==> src/rtl/montgomery_encoder.sv <==
// Montgomery-domain entry converter: result = (x * 2^k) mod m, where k is the
// bit length of m. Radix-2 restoring remainder over the dividend {x, k zeros},
// one dividend bit per clock, no multipliers.
module montgomery_encoder #(
  parameter int WIDTH = 64
) (
  input  logic             clk_i,
  input  logic             rst_ni,
  input  logic             start_i,
  input  logic [WIDTH-1:0] x_i,
  input  logic [WIDTH-1:0] m_i,
  output logic [WIDTH-1:0] result_o,
  output logic             valid_o,
  output logic             err_o,
  output logic             busy_o
);

  // k ranges 0..WIDTH; the iteration counter ranges 0..2*WIDTH
  localparam int KW = $clog2(WIDTH + 1);
  localparam int CW = $clog2(2 * WIDTH + 1);

  localparam logic [WIDTH-1:0] M_MIN   = WIDTH'(3);
  localparam logic [CW-1:0]    CNT_ONE = CW'(1);

  typedef enum logic [1:0] {
    IDLE = 2'd0,
    CALC = 2'd1,
    DONE = 2'd2
  } state_t;

  state_t           state;
  state_t           state_next;
  logic [WIDTH-1:0] x_sh;       // operand, shifted left once per iteration
  logic [WIDTH-1:0] m_r;
  logic [KW-1:0]    k_r;
  logic [WIDTH:0]   rem_r;      // partial remainder, always < m
  logic [CW-1:0]    cnt_r;
  logic [WIDTH-1:0] result_r;
  logic             valid_r;
  logic             err_r;

  logic             m_bad;
  logic             dividend_bit;
  logic [WIDTH:0]   m_ext;
  logic [WIDTH:0]   trial;
  logic [WIDTH:0]   rem_next;
  logic [CW-1:0]    last_cnt;
  logic             last_iter;

  // Bit length of a value: index of the highest set bit plus one
  function automatic logic [KW-1:0] bit_len(input logic [WIDTH-1:0] v);
    logic [KW-1:0] len;
    len = {KW{1'b0}};
    for (int i = 0; i < WIDTH; i++) begin
      if (v[i]) begin
        len = KW'(i + 1);
      end
    end
    return len;
  endfunction

  // Remainder step and iteration bookkeeping. Once the WIDTH operand bits
  // are shifted out, zeros fill in, which supplies the k trailing zero bits.
  always_comb begin
    m_bad        = ~m_i[0] | (m_i < M_MIN);
    dividend_bit = x_sh[WIDTH-1];
    m_ext        = {1'b0, m_r};
    trial        = (rem_r << 1'b1) | {{WIDTH{1'b0}}, dividend_bit};
    if (trial >= m_ext) begin
      rem_next = trial - m_ext;
    end else begin
      rem_next = trial;
    end
    last_cnt  = CW'(WIDTH) + CW'(k_r) - CNT_ONE;
    last_iter = (cnt_r == last_cnt);
  end

  // Next-state logic
  always_comb begin
    state_next = state;
    case (state)
      IDLE: begin
        if (start_i) begin
          state_next = m_bad ? DONE : CALC;
        end else begin
          state_next = IDLE;
        end
      end
      CALC: begin
        if (last_iter) begin
          state_next = DONE;
        end else begin
          state_next = CALC;
        end
      end
      DONE:    state_next = IDLE;
      default: state_next = IDLE;
    endcase
  end

  // State register
  always_ff @(posedge clk_i or negedge rst_ni) begin
    if (!rst_ni) begin
      state <= IDLE;
    end else begin
      state <= state_next;
    end
  end

  // Datapath and registered outputs
  always_ff @(posedge clk_i or negedge rst_ni) begin
    if (!rst_ni) begin
      x_sh     <= {WIDTH{1'b0}};
      m_r      <= {WIDTH{1'b0}};
      k_r      <= {KW{1'b0}};
      rem_r    <= {(WIDTH+1){1'b0}};
      cnt_r    <= {CW{1'b0}};
      result_r <= {WIDTH{1'b0}};
      valid_r  <= 1'b0;
      err_r    <= 1'b0;
    end else begin
      case (state)
        IDLE: begin
          if (start_i) begin
            x_sh  <= x_i;
            m_r   <= m_i;
            k_r   <= bit_len(m_i);
            rem_r <= {(WIDTH+1){1'b0}};
            cnt_r <= {CW{1'b0}};
            if (m_bad) begin
              // Illegal modulus completes at once with an error-qualified pulse
              result_r <= {WIDTH{1'b0}};
              valid_r  <= 1'b1;
              err_r    <= 1'b1;
            end else begin
              valid_r  <= 1'b0;
              err_r    <= 1'b0;
            end
          end else begin
            valid_r <= 1'b0;
            err_r   <= 1'b0;
          end
        end
        CALC: begin
          x_sh  <= x_sh << 1'b1;
          rem_r <= rem_next;
          cnt_r <= cnt_r + CNT_ONE;
          if (last_iter) begin
            result_r <= rem_next[WIDTH-1:0];
            valid_r  <= 1'b1;
            err_r    <= 1'b0;
          end else begin
            valid_r  <= 1'b0;
            err_r    <= 1'b0;
          end
        end
        DONE: begin
          valid_r <= 1'b0;
          err_r   <= 1'b0;
        end
        default: begin
          valid_r <= 1'b0;
          err_r   <= 1'b0;
        end
      endcase
    end
  end

  assign result_o = result_r;
  assign valid_o  = valid_r;
  assign err_o    = err_r;
  assign busy_o   = (state != IDLE);

endmodule

==> config.mk <==
export PLATFORM = ihp-sg13g2
export DESIGN_NAME = montgomery_encoder
export DESIGN_NICKNAME = d
export VERILOG_FILES = /design/src/rtl/montgomery_encoder.sv
export SDC_FILE = /design/constraint.sdc
export NUM_CORES = 1
export LEC_CHECK = 0
export ABC_AREA = 1
export CAP_MARGIN = 20
export CORE_MARGIN = 25
export CORE_UTILIZATION = 50
export CTS_CLUSTER_SIZE = 8
export DETAILED_ROUTE_END_ITERATION = 7
export DONT_BUFFER_PORTS = 1
export PLACE_DENSITY = 0.67
export SKIP_LAST_GASP = 1
export SLEW_MARGIN = 20
export SYNTH_ARGS = -nofsm -noshare
export SYNTH_HDL_FRONTEND = slang
export SYNTH_SLANG_ARGS = --single-unit
==> constraint.sdc <==
create_clock -name clk_i -period 3.85 [get_ports clk_i]
set_clock_uncertainty 0.1 [all_clocks]
set_input_delay 0.1925 -clock clk_i [delete_from_list [all_inputs] [get_ports clk_i]]
set_output_delay 0.1925 -clock clk_i [all_outputs]
set_load 0.02 [all_outputs]
==> results.ini, run 1 <==
[status]
status=complete, but fails checks
violations=negative hold slack

[global_route]
metal4_usage_pct=0.607
grt_max_degree=274
overflow=0
grt_pass1_wl_um=98400
use_metal3_pct=15.3
grt_pass1_vias=14524
busiest_layer=Metal2
metal2_usage_pct=23.9
track_usage_pct=9.73
antenna_found_initial=0

[timing]
fin_crit_sh_pct=89.9
worstMarginPinSlew_ps=498
report.final.slew_viol_count=0
rsz0062_at_grt=no
period_minus_slack_ps=3460
timing.setup.tns_ps=0
finalSetupViolCount=0
whs_ps=-64.8
slew_headroom_pct=80.1
drv_fanout=0
fmax_mhz=289
hold_viol_final=47

[synth]
synthesis.nets=2240
ys.flop_type=dfrbpq_1
yosys.cell_types.count=32
syn_area_per_cell_um2=14.0
ys_seq_area_share_pct=45.3
syn_area_um2=29500
yosysWarnings=1
synth-seq-cells=273
synthCells=2109

[floorplanning]
placeableCoreArea_um2=57700
tap_cells=0
initial_core_util_pct=51.1
die_w_um=293
die_y_um=293
dieArea_um2=85800
ioPinCount=198
core.rowCount=63

[setup_path]
worst_ep_required_time_ps=3930
cp_data_arrival_time_ps=3540
r2r_cells=44
cp.buffers_inverters=4
cp_slowest_cell=dfrbpq_1
worst_setup_path_start_kind=flip-flop
crit_top_cell=nand2_2
crit-reg2reg-launch=rem_r[0]
cp.depth=44
crit_start=rem_r[0]
crit_family=simple AND/OR/NAND/NOR gates
crit_fanout=8
critPathCaptureType=flip-flop
crit_type=flip-flop to flip-flop
max_stage_delay_ps=240

[clock_network]
insertion_delay_ps=310
cts_tree=built
ctsLongestPathBuffers=3
path_clk_slew_ps=30
clkSinkCount=273
htreeDepth=3
post_cts_resized=0
clock-root-buffer=buf_8
cts_buffers=44
cts_setup_buffers=0

[job]
timing.max_cap.violations=0

[cells_and_area]
multiInputGateArea_um2=12900
layout-drive-gt1-share_pct=10.3
antenna_cells=0
layout.nets=2448
fillers=3098
finalInstanceArea_um2=33500
seq_area_um2=13400
syn2layout_area_growth_pct=13.4

[power]
power_leakage_nw=1740
combPwrFrac_pct=2.2
vdd_ir_drop_max_v=0.00424
p_switching_mw=0.940
powerDensity_nw_per_um2=195
p_int_mw=5.59
switching_share_pct=14.4
p_clk_share_pct=39.8
power_frac_seq_pct=58.1

[routing]
vias_per_cell=6.23
drc=0
vias=14475
antenna_left=0
drt_pass1_iterations=5
drt-wirelength-per-cell_um=27.9
drt-total-wl_um=64800
drt-initial-drc-count=904

[placement]
io_buffers=0
placed_cell_area_um2=29300
routabilityCongestion=0.545
place_hpwl_um=46300

[min_path]
worstHoldPathType=input pin to async pin

[cells in the final DEF (no fill, tap or decap), types with 11 or more instances in the layout]
| cell | synthesis | layout |
|---|---|---|
| buf_16 | 9 | 41 |
| dfrbpq_1 | 273 | 273 |
| nand2b_1 | 12 | 12 |
| nor2_1 | 316 | 316 |
| xnor2_1 | 49 | 49 |
| nand2_1 | 219 | 219 |
| xor2_1 | 17 | 17 |
| inv_1 | 366 | 367 |
| nand3_1 | 54 | 54 |
| nor4_1 | 13 | 13 |
| a22oi_1 | 63 | 63 |
| buf_8 | 8 | 11 |
| mux2_1 | 15 | 15 |
| buf_2 | 2 | 11 |
| dlygate4sd3_1 | 0 | 130 |
| nor3_1 | 16 | 16 |
| a21oi_2 | 90 | 90 |
| o21ai_1 | 227 | 227 |
| a21oi_1 | 174 | 174 |
| buf_1 | 57 | 103 |
| nand2_2 | 73 | 73 |
[timing repair]
item                       4_1_cts  5_1_grt
hold endpoints to repair       135        7
setup endpoints to repair        0        0
hold buffers                   129        1
[routing by layer]
metal | vias to the layer above | wire, um
Metal5 | - | 0
Metal4 | 0 | 3040
Metal3 | 397 | 28200
Metal2 | 6682 | 33500
Metal1 | 7396 | -
[stage by stage]
step	power [mW]	hold WS [ps]	setup slack [ps]	util, %	cells
3_3_place_gp	3.87	174	449	50.7	2141
4_1_cts	6.55	2.66	392	57.9	2321
6_report	6.53	-64.8	389	58.0	2322
2_1_floorplan	3.86	160	1020	-	2109
5_1_grt	6.67	10.8	37.6	58.0	2322
3_5_place_dp	3.87	183	398	50.7	2141
[layout make-up]
type / count / share of cell area (%)
clock inverters: 1 / 0.0163
clock buffers: 50 / 6.19
flip-flops and latches: 273 / 40.0
inverters: 369 / 6.12
multi-input cells: 1382 / 38.6
repair buffers: 247 / 9.06
[sequential cells by signal, indices dropped and copies added (netlist names)]
register	cells
cnt_r	8
err_o	1
k_r	6
m_r	64
rem_r	64
result_o	64
state	2
x_sh	64
[path summary, 6_finish.rpt]
check,endpoint,slack (ps)
min,x_sh[29],-60
min in group clk_i,k_r[4],30
max,result_o[8],390
max in group asynchronous,x_sh[18],3180
min reg2reg,cnt_r[7],190
max reg2reg,result_o[8],390
[cells by family (layout without fill, tap and decap cells)]
kind of cell	Yosys count	count (layout)	synth area share (%)
mux	15	15	0.922
buf+inv	454	667	10.9
xor+xnor	66	66	3.25
flops	273	273	45.3
compound gates	563	563	19.5
simple gates	738	738	20.2
[synthesized netlist by cell type, types with 2 or more instances]
| master | n | area, um^2 |
|---|---|---|
| inv_1 | 366 | 1990 |
| nor2_1 | 316 | 2290 |
| dfrbpq_1 | 273 | 13400 |
| o21ai_1 | 227 | 2060 |
| nand2_1 | 219 | 1590 |
| a21oi_1 | 174 | 1580 |
| a21oi_2 | 90 | 1310 |
| nand2_2 | 73 | 795 |
| a22oi_1 | 63 | 683 |
| buf_1 | 57 | 414 |
| nand3_1 | 54 | 490 |
| xnor2_1 | 49 | 711 |
| xor2_1 | 17 | 247 |
| nor3_1 | 16 | 145 |
| mux2_1 | 15 | 272 |
| nor4_1 | 13 | 142 |
| nand2b_1 | 12 | 109 |
| and2_1 | 10 | 90.7 |
| buf_16 | 9 | 408 |
| buf_8 | 8 | 189 |
| buf_4 | 7 | 102 |
| nand2b_2 | 7 | 102 |
| nand4_1 | 6 | 65.3 |
| nor2b_1 | 6 | 54.4 |
| a221oi_1 | 5 | 72.6 |
| a21o_1 | 4 | 50.8 |
| nand3b_1 | 4 | 50.8 |
| inv_8 | 3 | 54.4 |
| buf_2 | 2 | 18.1 |
| dlygate4sd2_1 | 2 | 29.0 |
[power by group through the flow]
stage	combinational [mW]	sequential (mW)	clock (mW)
6_report	0.142	3.79	2.60
5_1_grt	0.152	3.79	2.73
4_1_cts	0.138	3.79	2.62
3_5_place_dp	0.0467	3.82	0
3_3_place_gp	0.0462	3.82	0
2_1_floorplan	0.0350	3.82	0
No activity file was read; power rests on OpenSTA's default activity.
==> run 2: changes to the inputs <==
--- a/config.mk
+++ b/config.mk
@@ -12,6 +12,8 @@
 export CTS_CLUSTER_SIZE = 8
 export DETAILED_ROUTE_END_ITERATION = 7
 export DONT_BUFFER_PORTS = 1
+export GPL_TIMING_DRIVEN = 0
+export MAX_ROUTING_LAYER = Metal4
 export PLACE_DENSITY = 0.67
 export SKIP_LAST_GASP = 1
 export SLEW_MARGIN = 20
==> constraint.sdc (replaced) <==
create_clock -name clk_i -period 3.8 [get_ports clk_i]
set_clock_uncertainty 0.1 [all_clocks]
set_input_delay 0.19 -clock clk_i [delete_from_list [all_inputs] [get_ports clk_i]]
set_output_delay 0.19 -clock clk_i [all_outputs]
set_load 0.02 [all_outputs]
==> results.ini, run 2 (synthesis results as in run 1) <==
[floorplanning]
die_y_um=293  ; unchanged
dieArea_um2=85800  ; unchanged
ioPinCount=198  ; unchanged
initial_core_util_pct=51.1  ; unchanged
placeableCoreArea_um2=57700  ; unchanged
tap_cells=0  ; unchanged
die_w_um=293  ; unchanged
core.rowCount=63  ; unchanged

[routing]
vias=14658  ; was 14.5k
metal3WireLength_um=30700  ; was 28200 um
drt-total-wl_um=70400  ; was 64800 um
drt-initial-drc-count=906  ; was 904
drt-wirelength-per-cell_um=29.7  ; was 27.9 um
drt-metal2-wl_um=35800  ; was 33500 um
wl_metal4_um=3910  ; was 3040 um
vias_per_cell=6.18  ; was 6.23
drc=0  ; unchanged
antenna_left=0  ; unchanged
drt_pass1_iterations=5  ; unchanged

[timing]
whs_ps=-84.5  ; was -64.8 ps
fmax_mhz=282  ; was 289 MHz
fin_crit_sh_pct=93.3  ; was 89.9%
finalSetupViolCount=0  ; unchanged
worstMarginPinSlew_ps=443  ; was 498 ps
period_minus_slack_ps=3550  ; was 3460 ps
rsz0062_at_grt=no  ; unchanged
slew_headroom_pct=82.3  ; was 80.1%
report.final.slew_viol_count=0  ; unchanged
drv_fanout=0  ; unchanged
hold_viol_final=78  ; was 47

[power]
powerDensity_nw_per_um2=193  ; was 195 nW/um^2
power_mw=6.63  ; was 6.53 mW
vdd_ir_drop_max_v=0.00638  ; was 0.00424 V
power_leakage_nw=1690  ; was 1740 nW

[status]
violations=negative hold slack  ; unchanged
status=complete, but fails checks  ; unchanged

[cells_and_area]
layout.nets=2497  ; was 2448
final_cell_mix=inv_1, nor2_1, dfrbpq_1  ; unchanged
layout-drive-gt1-share_pct=11.3  ; was 10.3%
fin_util_pct=59.6  ; was 58.0%
final_common_cell=inv_1  ; unchanged
syn2layout_area_growth_pct=16.6  ; was 13.4%
antenna_cells=0  ; unchanged

[placement]
place_hpwl_um=51100  ; was 46300 um
routabilityCongestion=0.692  ; was 0.545
io_buffers=0  ; unchanged

[global_route]
track_usage_pct=14.6  ; was 9.73%
grt_max_degree=274  ; unchanged
grt_pass1_wl_um=105000  ; was 98400 um
overflow=0  ; unchanged
antenna_found_initial=0  ; unchanged
grt_pass1_vias=14781  ; was 14.5k

[clock_network]
path_clk_slew_ps=30  ; about the same
ctsLongestPathBuffers=3  ; unchanged
cts_tree=built  ; unchanged
htreeDepth=3  ; unchanged
cts_buffers=44  ; unchanged
insertion_delay_ps=320  ; was 310 ps
clock-root-buffer=buf_8  ; unchanged
clkSinkCount=273  ; unchanged

[setup_path]
cp.buffers_inverters=5  ; was 4
cp_slowest_cell=dfrbpq_2  ; was dfrbpq_1
max_stage_delay_ps=210  ; was 240 ps
worst_setup_path_start_kind=flip-flop  ; unchanged
crit_top_cell=nand2_2  ; unchanged
crit_fanout=8  ; unchanged
r2r_slack_ps=250  ; was 390 ps
cp_data_arrival_time_ps=3630  ; was 3540 ps
crit_family=simple AND/OR/NAND/NOR gates  ; unchanged
critPathCaptureType=flip-flop  ; unchanged
crit_type=flip-flop to flip-flop  ; unchanged
worst_ep_required_time_ps=3890  ; was 3930 ps

[min_path]
worstHoldPathType=input pin to async pin  ; unchanged

[job]
timing.max_cap.violations=0  ; unchanged

## run 2: cell types whose count changed in the layout (fill, tap and decap cells not counted)
cell and delta:
buf_1 +26, buf_16 +10, buf_2 -6, buf_4 +10, buf_8 +10, dfrbpq_1 -4
dfrbpq_2 +4, dlygate4sd2_1 +2, dlygate4sd3_1 -3, nand2_1 -1, nand2_2 +1
## run 2: final cells by class
type | count | area (um^2)
multi-input combinational | 1382 | 12900
buffer | 85 | 1160
clock inverter | 1 | 5.44
sequential | 273 | 13400
clock buffer | 50 | 2070
timing repair buffer | 211 | 2820
inverter | 369 | 2050
fill | 3031 | 23300
## run 2: repair_timing
item	4_1_cts	5_1_grt
pin swaps	1	7
endpoints found under the hold margin	130	1
hold buffers	126	1
gates resized for setup	9	22
setup buffers	0	8
endpoints found under the setup margin	92	122
## run 2: metal layers
layer	global-route usage, %	vias up	part of all wire (%)
Metal5	-	-	0
Metal1	-	7508	-
Metal2	25.8	6696	51
Metal4	0.818	0	5.6
Metal3	16.6	454	44
## run 2: worst paths after layout
check,startpoint,endpoint,cells after the start
min in group clk_i,m_i[53],k_r[4],4
worst min register to register,cnt_r[7],cnt_r[7],1
max in group asynchronous,rst_ni,x_sh[24],1
worst max-delay path,x_sh[63],result_o[24],45
worst min-delay path,rst_ni,x_sh[23],0
worst max register to register,x_sh[63],result_o[24],45
## run 2: through the flow
| step | setup TNS, ps | instance area (um^2) | worst slack, ps | hold WS (ps) | cells |
|---|---|---|---|---|---|
| 5_1_grt | 0 | 34400 | 4.39 | 8.99 | 2371 |
| 4_1_cts | -7.88 | 34200 | -7.88 | 3.46 | 2361 |
| 3_3_place_gp | 0 | 29500 | 472 | 174 | 2109 |
| 3_5_place_dp | -31780 | 30100 | -516 | 184 | 2184 |
| 6_report | 0 | 34400 | 254 | -84.5 | 2371 |
| 2_1_floorplan | 0 | 29500 | 975 | 160 | 2109 |
## run 2: where the power goes
part	switching, mW	internal [mW]
registers	0	3.84
logic	0.0550	0.0851
clock network	0.912	1.74
==> run 3: changes to the inputs <==
--- a/config.mk
+++ b/config.mk
@@ -7,12 +7,14 @@
 export LEC_CHECK = 0
 export ABC_AREA = 1
 export CAP_MARGIN = 20
+export CORE_ASPECT_RATIO = 0.75
 export CORE_MARGIN = 25
 export CORE_UTILIZATION = 50
 export CTS_CLUSTER_SIZE = 8
 export DETAILED_ROUTE_END_ITERATION = 7
 export DONT_BUFFER_PORTS = 1
 export GPL_TIMING_DRIVEN = 0
+export HOLD_SLACK_MARGIN = 0.02
 export MAX_ROUTING_LAYER = Metal4
 export PLACE_DENSITY = 0.67
 export SKIP_LAST_GASP = 1
==> results.ini, run 3 (synthesis results as in run 1) <==
[clock_network]
cts_buffers=44  ; unchanged
clkSinkCount=273  ; unchanged
path_clk_slew_ps=30  ; about the same
cts_tree=built  ; unchanged
clock-root-buffer=buf_16  ; was buf_8
ctsLongestPathBuffers=3  ; unchanged
insertion_delay_ps=270  ; was 320 ps
htreeDepth=3  ; unchanged

[floorplanning]
initial_core_util_pct=50.7  ; was 51.1%
dieArea_um2=86100  ; was 85800 um^2
tap_cells=0  ; unchanged
die_w_um=331  ; was 293 um
core.rowCount=55  ; was 63
die_y_um=260  ; was 293 um
placeableCoreArea_um2=58200  ; was 57700 um^2
ioPinCount=198  ; unchanged

[timing]
fmax_mhz=286  ; was 282 MHz
finalSetupViolCount=0  ; unchanged
drv_fanout=0  ; unchanged
whs_ps=-39.2  ; was -84.5 ps
timing.setup.tns_ps=0  ; unchanged
slew_headroom_pct=77.0  ; was 82.3%
setup_ws_ps=306  ; was 254 ps
fin_crit_sh_pct=91.9  ; was 93.3%
hold_viol_final=22  ; was 78
report.final.slew_viol_count=0  ; unchanged
worstMarginPinSlew_ps=578  ; was 443 ps
period_minus_slack_ps=3490  ; was 3550 ps

[power]
vdd_ir_drop_max_v=0.00279  ; was 0.00638 V
powerDensity_nw_per_um2=198  ; was 193 nW/um^2
power_mw=6.83  ; was 6.63 mW
power_leakage_nw=1720  ; was 1690 nW

[cells_and_area]
antenna_cells=0  ; unchanged
layout.nets=2495  ; was 2497
finalInstanceArea_um2=34500  ; was 34400 um^2
syn2layout_area_growth_pct=17.0  ; was 16.6%
final_cell_mix=inv_1, nor2_1, dfrbpq_1  ; unchanged
layout-drive-gt1-share_pct=11.3  ; about the same
final_common_cell=inv_1  ; unchanged

[routing]
drc=0  ; unchanged
drt_pass1_iterations=6  ; was 5
drt-wirelength-per-cell_um=30.7  ; was 29.7 um
vias=14826  ; was 14.7k
wl_metal4_um=3670  ; was 3910 um
drt-initial-drc-count=831  ; was 906
vias_per_cell=6.26  ; was 6.18
drt-total-wl_um=72700  ; was 70400 um
metal3WireLength_um=35100  ; was 30700 um
antenna_left=0  ; unchanged
drt-metal2-wl_um=34000  ; was 35800 um

[placement]
place_hpwl_um=54300  ; was 51100 um
io_buffers=0  ; unchanged
post-place-ws_ps=-395  ; was -516 ps
routabilityCongestion=0.697  ; was 0.692
placed_cell_area_um2=30100  ; about the same

[global_route]
overflow=0  ; unchanged
antenna_found_initial=0  ; unchanged
grt_max_degree=271  ; was 274
grt_pass1_vias=14955  ; was 14.8k
track_usage_pct=14.9  ; was 14.6%
grt_pass1_wl_um=107000  ; was 105000 um

[setup_path]
crit_top_cell=nand2_2  ; unchanged
cp_data_arrival_time_ps=3540  ; was 3630 ps
cp_slowest_cell=o21ai_1  ; was dfrbpq_2
crit_fanout=8  ; unchanged
max_stage_delay_ps=210  ; about the same
critPathCaptureType=flip-flop  ; unchanged
worst_ep_required_time_ps=3850  ; was 3890 ps
worst_setup_path_start_kind=flip-flop  ; unchanged
r2r_slack_ps=310  ; was 250 ps
crit_type=flip-flop to flip-flop  ; unchanged

[status]
status=complete, but fails checks  ; unchanged
violations=negative hold slack  ; unchanged

[min_path]
worstHoldPathType=input pin to async pin  ; unchanged

[job]
timing.max_cap.violations=0  ; unchanged

[run 3: changes by cell type in the layout (fill, tap and decap cells not counted), moves of 2 or more]
cell / change
buf_2: +3
buf_16: +8
buf_4: +2
buf_8: -12
buf_1: -2
[run 3: power breakdown]
part           internal, mW  total (mW)  switching, mW
logic                0.0845       0.142         0.0572
registers              3.84        3.84              0
clock network          1.91        2.84          0.928
total                  5.84        6.83          0.986
[run 3: layout make-up]
cell class                 count  area [um^2]
clock buffer                  50         2270
inverter                     369         2050
sequential                   273        13400
buffer                        85         1160
fill                        3051        23700
clock inverter                 1         5.44
multi-input combinational   1382        12900
timing repair buffer         209         2730
[run 3: worst max-delay path, delay by kind of cell, from the launching register on]
family,cells,cell delay (ps)
simple gates,36,2130
buf+inv,6,530
compound gates,3,400
flops,1,200
[run 3: path summary, 6_finish.rpt]
check                      depth (start not counted)      endpoint     start
setup / recovery                                  45  result_o[23]  x_sh[63]
hold / removal                                     0      x_sh[15]    rst_ni
max in group asynchronous                          1      x_sh[10]    rst_ni
min in group clk_i                                 2      x_sh[63]   x_i[63]
setup reg to reg                                  45  result_o[23]  x_sh[63]
hold reg to reg                                    2      x_sh[32]  x_sh[32]
[run 3: repair_timing]
| action | 4_1_cts | 5_1_grt |
|---|---|---|
| hold buffers | 124 | 2 |
| setup buffers | 1 | 6 |
| cloned | 0 | 0 |
| endpoints found under the hold margin | 130 | 2 |
| pin swaps | 2 | 5 |
| resized for setup | 4 | 18 |
| endpoints found under the setup margin | 86 | 87 |
[run 3: stage by stage]
stage               std cells  util [%]  hold WS (ps)
finish                   2369      59.3         -39.2
detailed placement       2185      51.7           184
floorplan                2109         -           160
CTS                      2361      59.1          22.2
global placement         2109      50.7           172
global route             2369      59.3          24.5
[run 3: per-layer routing]
layer   vias to the layer above  share of wire (%)  GRT usage, %
Metal1                     7520                  -             -
Metal2                     6807                 47          24.0
Metal3                      499                 48          18.9
Metal4                        0                5.0         0.636
Metal5                        -                  0             -
